`src/rtl/sum_latch_seq_ctrl.sv`:
```
// Sequencer for the nibble latch pair and UART TX: turns request edges into latch
// save strobes, captures the 5-bit sum, and streams it as ASCII hex (+ optional CR).
//
// state      | meaning
// -----------+---------------------------------------------------------
// S_IDLE     | waiting; launches one pending sequence (A > B > send)
// S_STROBE_A | save_a_n low for this single cycle
// S_STROBE_B | save_b_n low for this single cycle
// S_SETTLE   | latch output settling after the strobe edge
// S_CAPTURE  | sum_out <= q_a + q_b; optional auto-send after a B save
// S_SEND_HI  | presenting ASCII of sum bit 4
// S_SEND_LO  | presenting ASCII hex of sum bits 3:0
// S_SEND_CR  | presenting carriage return (only when SEND_CR=1)
module sum_latch_seq_ctrl #(
  parameter bit SEND_CR   = 1'b1,
  parameter bit AUTO_SEND = 1'b0
) (
  input  logic       clk,
  input  logic       reset,
  input  logic       req_save_a,
  input  logic       req_save_b,
  input  logic       req_send,
  input  logic [3:0] q_a,
  input  logic [3:0] q_b,
  output logic       save_a_n,
  output logic       save_b_n,
  output logic [7:0] tx_data,
  output logic       tx_valid,
  input  logic       tx_ready,
  output logic [4:0] sum_out,
  output logic       busy
);

  typedef enum logic [2:0] {
    S_IDLE,
    S_STROBE_A,
    S_STROBE_B,
    S_SETTLE,
    S_CAPTURE,
    S_SEND_HI,
    S_SEND_LO,
    S_SEND_CR
  } state_t;

  state_t     state, state_nxt;
  logic       prev_a, prev_b, prev_send;
  logic       pend_a, pend_b, pend_send;
  logic       seq_b;
  logic [4:0] tx_buf;
  logic [4:0] sum_new;
  logic       in_send;
  logic       launch_a, launch_b, launch_send, load_auto;

  function automatic logic [7:0] hex_ascii(input logic [3:0] n);
    if (n < 4'd10) return 8'h30 + {4'h0, n};
    else           return 8'h37 + {4'h0, n};
  endfunction

  assign sum_new = {1'b0, q_a} + {1'b0, q_b};
  assign in_send = (state == S_SEND_HI) || (state == S_SEND_LO) || (state == S_SEND_CR);

  always_comb begin
    state_nxt   = state;
    launch_a    = 1'b0;
    launch_b    = 1'b0;
    launch_send = 1'b0;
    load_auto   = 1'b0;
    save_a_n    = 1'b1;
    save_b_n    = 1'b1;
    tx_valid    = 1'b0;
    tx_data     = 8'h00;
    busy        = (state != S_IDLE);
    case (state)
      S_IDLE: begin
        if (pend_a) begin
          state_nxt = S_STROBE_A;
          launch_a  = 1'b1;
        end else if (pend_b) begin
          state_nxt = S_STROBE_B;
          launch_b  = 1'b1;
        end else if (pend_send) begin
          state_nxt   = S_SEND_HI;
          launch_send = 1'b1;
        end
      end
      S_STROBE_A: begin
        save_a_n  = 1'b0;
        state_nxt = S_SETTLE;
      end
      S_STROBE_B: begin
        save_b_n  = 1'b0;
        state_nxt = S_SETTLE;
      end
      S_SETTLE: state_nxt = S_CAPTURE;
      S_CAPTURE: begin
        if (seq_b && AUTO_SEND) begin
          state_nxt = S_SEND_HI;
          load_auto = 1'b1;
        end else begin
          state_nxt = S_IDLE;
        end
      end
      S_SEND_HI: begin
        tx_valid = 1'b1;
        tx_data  = {7'b0011000, tx_buf[4]};
        if (tx_ready) state_nxt = S_SEND_LO;
      end
      S_SEND_LO: begin
        tx_valid = 1'b1;
        tx_data  = hex_ascii(tx_buf[3:0]);
        if (tx_ready) state_nxt = SEND_CR ? S_SEND_CR : S_IDLE;
      end
      S_SEND_CR: begin
        tx_valid = 1'b1;
        tx_data  = 8'h0D;
        if (tx_ready) state_nxt = S_IDLE;
      end
      default: state_nxt = S_IDLE;
    endcase
  end

  // Edge flops track the request levels even in reset so a level held high
  // through reset never looks like a fresh edge afterwards.
  always_ff @(posedge clk) begin
    if (reset) begin
      state     <= S_IDLE;
      prev_a    <= req_save_a;
      prev_b    <= req_save_b;
      prev_send <= req_send;
      pend_a    <= 1'b0;
      pend_b    <= 1'b0;
      pend_send <= 1'b0;
      seq_b     <= 1'b0;
      sum_out   <= 5'd0;
      tx_buf    <= 5'd0;
    end else begin
      state     <= state_nxt;
      prev_a    <= req_save_a;
      prev_b    <= req_save_b;
      prev_send <= req_send;
      pend_a    <= (pend_a & ~launch_a) | (req_save_a & ~prev_a);
      pend_b    <= (pend_b & ~launch_b) | (req_save_b & ~prev_b);
      pend_send <= (pend_send & ~launch_send) | (req_send & ~prev_send & ~in_send);
      if (launch_a)      seq_b <= 1'b0;
      else if (launch_b) seq_b <= 1'b1;
      if (state == S_CAPTURE) sum_out <= sum_new;
      // Snapshot so later saves cannot change bytes already in flight.
      if (launch_send)    tx_buf <= sum_out;
      else if (load_auto) tx_buf <= sum_new;
    end
  end

endmodule

```
`config.mk`:
```
export PLATFORM = ihp-sg13g2
export DESIGN_NAME = sum_latch_seq_ctrl
export DESIGN_NICKNAME = d
export VERILOG_FILES = /design/src/rtl/sum_latch_seq_ctrl.sv
export SDC_FILE = /design/constraint.sdc
export NUM_CORES = 1
export LEC_CHECK = 0
export ABC_CLOCK_PERIOD_IN_PS = 2700
export BUFFER_PORTS_ARGS = -buffer_cell sg13g2_buf_2
export CORE_MARGIN = 20
export CORE_UTILIZATION = 45
export DETAILED_ROUTE_END_ITERATION = 10
export GPL_TIMING_DRIVEN = 0
export PLACE_DENSITY_LB_ADDON = 0.2
export SYNTH_ARGS = -nofsm -noshare
export SYNTH_HDL_FRONTEND = slang
export SYNTH_SLANG_ARGS = --single-unit
```
`constraint.sdc`:
```
create_clock -name clk -period 2.7 [get_ports clk]
set_input_delay 0.675 -clock clk [delete_from_list [all_inputs] [get_ports clk]]
set_output_delay 0.675 -clock clk [all_outputs]
set_load 0.1 [all_outputs]
```
==> summary.txt, run 1 <==
Largest net degree at the start of global routing -> 9
Antenna Cells -> 0
Outcome -> completed
H-tree depth -> 2
Via Count -> 1067
Reg-to-reg startpoint -> state[0]
Crit path max-delay family -> buffers and inverters
Main synth FF type -> dfrbpq_1
R2R setup slack -> 1540 ps
Root Buffer -> buf_2
Total core area -> 0.004411 sq mm
Worst EP arrival -> 1290 ps
Final period utilization -> 72.71%
FMAX -> 509.4 MHz
Post-synth top area cell -> dfrbpq_1
Post-synth top cells -> 19 x dfrbpq_1, 14 x a21oi_1, 14 x nor2_1
Setup CP Type -> flip-flop to primary output
Top cell type's share of synthesized area -> 43.59%
Pre-CTS setup slack -> 955.2 ps
GPL Wtd Cong -> 0.5371
Final nets -> 213
Row count -> 17
Clk slew on worst S/H paths -> 60 ps
Reg-to-reg endpoint -> sum_out[2]
I/O Pins -> 31
Library cells used by synthesis -> 33
Syn-to-layout area delta -> 21.84%
Antenna violations before repair -> 0
Global-route wire length before repair -> 6588 um
CTS tree -> done
Drt drc -> 0
Top cells by area, synth -> dfrbpq_1 44%, a21oi_1 5.9%, nor2_1 4.8%, mux2_1 4.2%, o21ai_1 4.2%
CP max stage delay -> 210 ps
Maximum fanout along the worst path -> 8
CP endpoint kind -> primary output
R2R depth -> 6
Final WL -> 3987 um
Cell mode on critical path -> buf_1
Slew Limit Fails -> 0
Clock Skew -> 4.678 ps
Worst Tran Pin Value -> 218.6 ps
Total CTS buffers -> 5
FF+latch count, synth -> 19
PostCTS Resize Cnt -> 0
GRT overflow -> 0
Pleak -> 0.1220 uW
Post CTS Setup Buffer Count -> 0
Die X -> 108.9 um
CP max stage cell -> dfrbpq_1
Sequential area share after synthesis -> 43.59%
Worst Hold Class -> flip-flop to flip-flop
Post-route minimum period -> 1963 ps
# Taps -> 0
PD cells -> 348.2 mW/mm^2
Final worst setup slack -> 736.8 ps
Initial drt markers -> 67
PortBufs -> 29
RSZ-0062 raised after global routing -> no
Share of cells above drive strength 1 -> 21.72%
Max-fanout violation count -> 0
Max Cap Violations -> 0
Total global-route track usage -> 4.936%
Critical path launch point type -> flip-flop
Worst slew margin -> 91.28%
Ys Warns -> 1
Post-synthesis cell count -> 142
Maximum VDD drop -> 0.002673 V
Setup crit end -> tx_data[5]
Post-DRT Antenna Nets -> 0
Mean Syn Cell Area -> 15.04 sq um
Starting density of the core -> 48.42%
DPL Wire Length -> 3194 um
Worst skew pair latency -> 190 ps
Die Y -> 108.9 um
Worst-case clock buffer depth -> 2
Hold buffer count at CTS -> 0
Top-count cell post-synth -> dfrbpq_1
Routed wire length per instance -> 20.14 um
Setup violators final -> 0
TNS Setup -> 0 ps
Die ar. -> 0.01186 sq mm
WP buf/inv -> 5
Vias/cell -> 5.389
Worst EP required -> 2030 ps
Crit path from -> state[0]
Drt pass-1 iters -> 4
Synthesized area -> 0.002136 sq mm
Worst path cell trace -> buf_8 > buf_1 > inv_1 > nand3_1 > a21oi_1 > buf_1 > buf_2
Clock sinks -> 19
Critical Path Stages -> 7
Vias in the first global route -> 1146
Final Hold Viols -> 0
[worst min-delay path, stage by stage, from the launching register on]
cell	delay [ps]
dfrbpq_1	190
nand2_1	40
a21oi_1	60
[state kept, by name, summed over array words and instances, names as in the netlist]
| name | flops |
|---|---|
| pend_b | 1 |
| state | 3 |
| prev_b | 1 |
| prev_a | 1 |
| tx_buf | 5 |
| prev_send | 1 |
| sum_out | 5 |
| pend_send | 1 |
| pend_a | 1 |
[stage by stage]
step | area, sq um | cells | util (%) | hold WS (ps) | total power [uW]
floorplan | 2266 | 160 | - | 279.4 | 739.3
global placement | 2529 | 189 | 57.34 | 297.2 | 805.8
detailed placement | 2551 | 192 | 57.84 | 301.9 | 816.6
CTS | 2602 | 198 | 58.99 | 317.9 | 912.5
global route | 2602 | 198 | 58.99 | 349.4 | 951.2
finish | 2602 | 198 | 58.99 | 315.7 | 906.1
[metal layers]
layer / share of wire, % / up-vias / wire length [um] / global-route usage (%)
Metal4: 0.85 / 0 / 34 / 0
Metal2: 53 / 470 / 2115 / 12.35
Metal5: 0 / - / 0 / 0
Metal1: - / 589 / - / -
Metal3: 46 / 8 / 1836 / 7.942
[layout make-up]
type | instances | area, sq um
Clock inverter | 1 | 5.443
Buffer | 7 | 107.1
Multi-Input combinational cell | 102 | 1016
Tie cell | 20 | 145.2
Timing Repair Buffer | 32 | 284.9
Sequential cell | 19 | 930.8
Fill cell | 262 | 1809
Inverter | 12 | 67.13
Clock buffer | 5 | 45.36
[power by group]
group / internal [uW] / switching, uW
Clock: 37.8 / 58.2
Combinational: 119 / 256
Sequential: 420 / 15.1
[worst min path at each step]
stage	start	to	slack (ps)	cells past startpoint
2_1_floorplan	tx_buf[4]	tx_buf[4]	280	2
3_3_place_gp	tx_buf[4]	tx_buf[4]	300	2
3_5_place_dp	tx_buf[4]	tx_buf[4]	300	2
4_1_cts	tx_buf[4]	tx_buf[4]	320	2
5_1_grt	tx_buf[4]	tx_buf[4]	350	2
6_report	tx_buf[4]	tx_buf[4]	320	2
[layout by cell type, fill, tap and decap left out, types with 4 or more instances in the layout]
cell type / count
nand2_1: 11
nor2_1: 14
dfrbpq_1: 19
nor2b_1: 5
buf_2: 34
and2_1: 4
mux2_1: 5
nand3_1: 6
inv_1: 12
nor4_1: 5
xnor2_1: 4
o21ai_1: 10
nand2b_1: 4
buf_1: 6
tiehi: 19
a21oi_1: 14
[cell families after synthesis]
group                  Yosys count  synth area share (%)
AO/OA/AOI/OAI                   29                 12.99
flip-flops                      19                 43.59
other                            2                0.6797
XOR/XNOR                         6                 4.078
AND/OR/NAND/NOR                 62                 26.25
buffers and inverters           19                 8.157
multiplexers                     5                 4.248
Power figures use the tool's default switching activity.
==> inputs of run 2 (changes only) <==
Settings changed: ABC_CLOCK_PERIOD_IN_PS 2700 to 1860.
Clock period 2.7 ns to 1.86 ns, I/O delays scaled along.
==> run 2 against run 1 <==
  * Sequential cell count stayed put
  * Clock skew increased by 4.4 ps
  * Clock power rose by 47%
  * Sequential power rose by 45%
  * Largest cell class unchanged
==> summary.txt, run 2 (synthesis gave the netlist of run 1 again) <==
Worst EP required -> 1390 ps (was 2030 ps)
GRT overflow -> 0 (unchanged)
Largest net degree at the start of global routing -> 9 (unchanged)
Total CTS buffers -> 5 (unchanged)
Routed wire length per instance -> 19.97 um (was 20.14 um)
Vias in the first global route -> 1101 (was 1146)
Drt pass-1 iters -> 4 (unchanged)
Largest regs -> sum_out (5), tx_buf (5), state (3) (unchanged)
Initial drt markers -> 70 (was 67)
Outcome -> completed (unchanged)
Critical path launch point type -> flip-flop (unchanged)
Maximum VDD drop -> 0.002398 V (was 0.002673 V)
Row count -> 17 (unchanged)
DP Cell Count -> 192 (unchanged)
Antenna violations before repair -> 0 (unchanged)
Worst-case clock buffer depth -> 2 (unchanged)
CP max stage cell -> dfrbpq_1 (unchanged)
Pleak -> 0.1219 uW (was 0.1220 uW)
Drt drc -> 0 (unchanged)
Worst path cell trace -> buf_8 > buf_1 > inv_1 > nand3_1 > a21oi_2 > buf_1 > buf_4 (was buf_8 > buf_1 > inv_1 > nand3_1 > a21oi_1 > buf_1 > buf_2)
# Taps -> 0 (unchanged)
Worst EP arrival -> 1260 ps (was 1290 ps)
GRT Metal3 Usage -> 7.912% (was 7.942%)
Post CTS Setup Buffer Count -> 0 (unchanged)
PortBufs -> 29 (unchanged)
Slew Limit Fails -> 0 (unchanged)
TNS Setup -> 0 ps (unchanged)
Final nets -> 213 (unchanged)
Antenna Cells -> 0 (unchanged)
Setup violators final -> 0 (unchanged)
Final period utilization -> 92.59%
Max-fanout violation count -> 0 (unchanged)
Worst skew pair latency -> 190 ps (about the same)
Clk slew on worst S/H paths -> 60 ps (about the same)
CTS tree -> done (unchanged)
Fin util -> 59.23% (was 58.99%)
Final Hold Viols -> 0 (unchanged)
Setup CP Type -> flip-flop to primary output (unchanged)
FMAX -> 580.7 MHz
Total global-route track usage -> 4.807% (was 4.936%)
Crit path max-delay family -> buffers and inverters (unchanged)
PD cells -> 505.2 mW/mm^2 (was 348.2 mW/mm^2)
Die ar. -> 0.01186 sq mm (unchanged)
Most frequent cells in the layout -> 33 x buf_2, 19 x dfrbpq_1, 19 x tiehi, 14 x nor2_1, 13 x a21oi_1 (was 34 x buf_2, 19 x dfrbpq_1, 19 x tiehi, 14 x nor2_1, 14 x a21oi_1)
Post-route minimum period -> 1722 ps
CP max stage delay -> 210 ps (about the same)
WP buf/inv -> 5 (unchanged)
Share of cells above drive strength 1 -> 22.22% (was 21.72%)
Post-Layout Cell Count -> 198 (unchanged)
Most common cell after layout, fill and taps aside -> buf_2 (unchanged)
H-tree depth -> 2 (unchanged)
Cell mode on critical path -> buf_1 (unchanged)
I/O Pins -> 31 (unchanged)
Worst slew margin -> 91.18% (was 91.28%)
Vias/cell -> 5.399 (was 5.389)
RSZ-0062 raised after global routing -> no (unchanged)
DPL Wire Length -> 3242 um (was 3194 um)
Total core area -> 0.004411 sq mm (unchanged)
Via Count -> 1069 (was 1067)
GR Layer Usage Metal2 -> 11.79% (was 12.35%)
Metal4 GRT Util -> 0% (unchanged)
Maximum fanout along the worst path -> 8 (unchanged)
Syn-to-layout area delta -> 22.35% (was 21.84%)
Clock Skew -> 9.076 ps (was 4.678 ps)
GRT busiest layer -> Metal2 (unchanged)
Starting density of the core -> 48.42% (unchanged)
GPL Wtd Cong -> 0.5374 (was 0.5371)
Final WL -> 3955 um (was 3987 um)
Post-DRT Antenna Nets -> 0 (unchanged)
Root Buffer -> buf_2 (unchanged)
Die X -> 108.9 um (unchanged)
Worst Hold Class -> flip-flop to flip-flop (unchanged)
Die Y -> 108.9 um (unchanged)
Max Cap Violations -> 0 (unchanged)
Global-route wire length before repair -> 6343 um (was 6588 um)
Worst Tran Pin Value -> 221.1 ps (was 218.6 ps)
CP endpoint kind -> primary output (unchanged)
Clock sinks -> 19 (unchanged)
-- run 2: cell count changes in the layout (fill, tap and decap cells not counted) --
cell / before / now
a21oi_1: 14 / 13
buf_2: 34 / 33
buf_4: 1 / 2
a21oi_2: 0 / 1
-- run 2: per-stage QoR --
stage                     hold slack [ps]  cell area, sq um  setup WS [ps]  power (uW)
final                               317.3              2613          137.9        1320
after global routing                333.0              2613          29.28        1382
after global placement              297.3              2535          515.0        1173
after CTS                           319.3              2607          79.37        1328
after floorplan                     279.4              2272          52.36        1076
after detailed placement            303.4              2556          321.2        1188
-- run 2: worst register-to-register path: stages, from the launching register on --
cell and delay (ps):
dfrbpq_1 210, buf_8 90, buf_1 140, or2_1 170, nand2_1 90, inv_1 60, a21oi_1 120, mux2_1 180
-- run 2: cell type report --
cell class | instances | area (sq um)
multi-input cells | 102 | 1022
flip-flops and latches | 19 | 930.8
clock buffers | 5 | 45.36
tie cells | 20 | 145.2
repair buffers | 32 | 290.3
plain buffers | 7 | 107.1
fillers | 261 | 1798
inverters | 12 | 67.13
clock inverters | 1 | 5.443
-- run 2: routing by layer --
layer | vias to the layer above | part of all wire, % | wire [um]
Metal5 | - | 0 | 0
Metal4 | 0 | 3.0 | 117
Metal3 | 20 | 46 | 1827
Metal2 | 458 | 51 | 2010
Metal1 | 591 | - | -
-- run 2: power breakdown --
part | internal [uW] | switching [uW]
Combinational | 174 | 374
Sequential | 609 | 21.8
Clock | 55.0 | 86.0
-- run 2: repair_timing --
item / 4_1_cts / 5_1_grt
resized for setup: 0 / 1
hold buffers: 0 / 0
endpoints found under the setup margin: 0 / 1
-- run 2: worst paths after layout --
check                             endpoint  slack [ps]  cells after the start  startpoint
worst max register to register    state[0]         710                      7    state[0]
worst min register to register   tx_buf[4]         320                      2   tx_buf[4]
worst min-delay path             tx_buf[4]         320                      2   tx_buf[4]
worst max-delay path            tx_data[5]         140                      7    state[0]
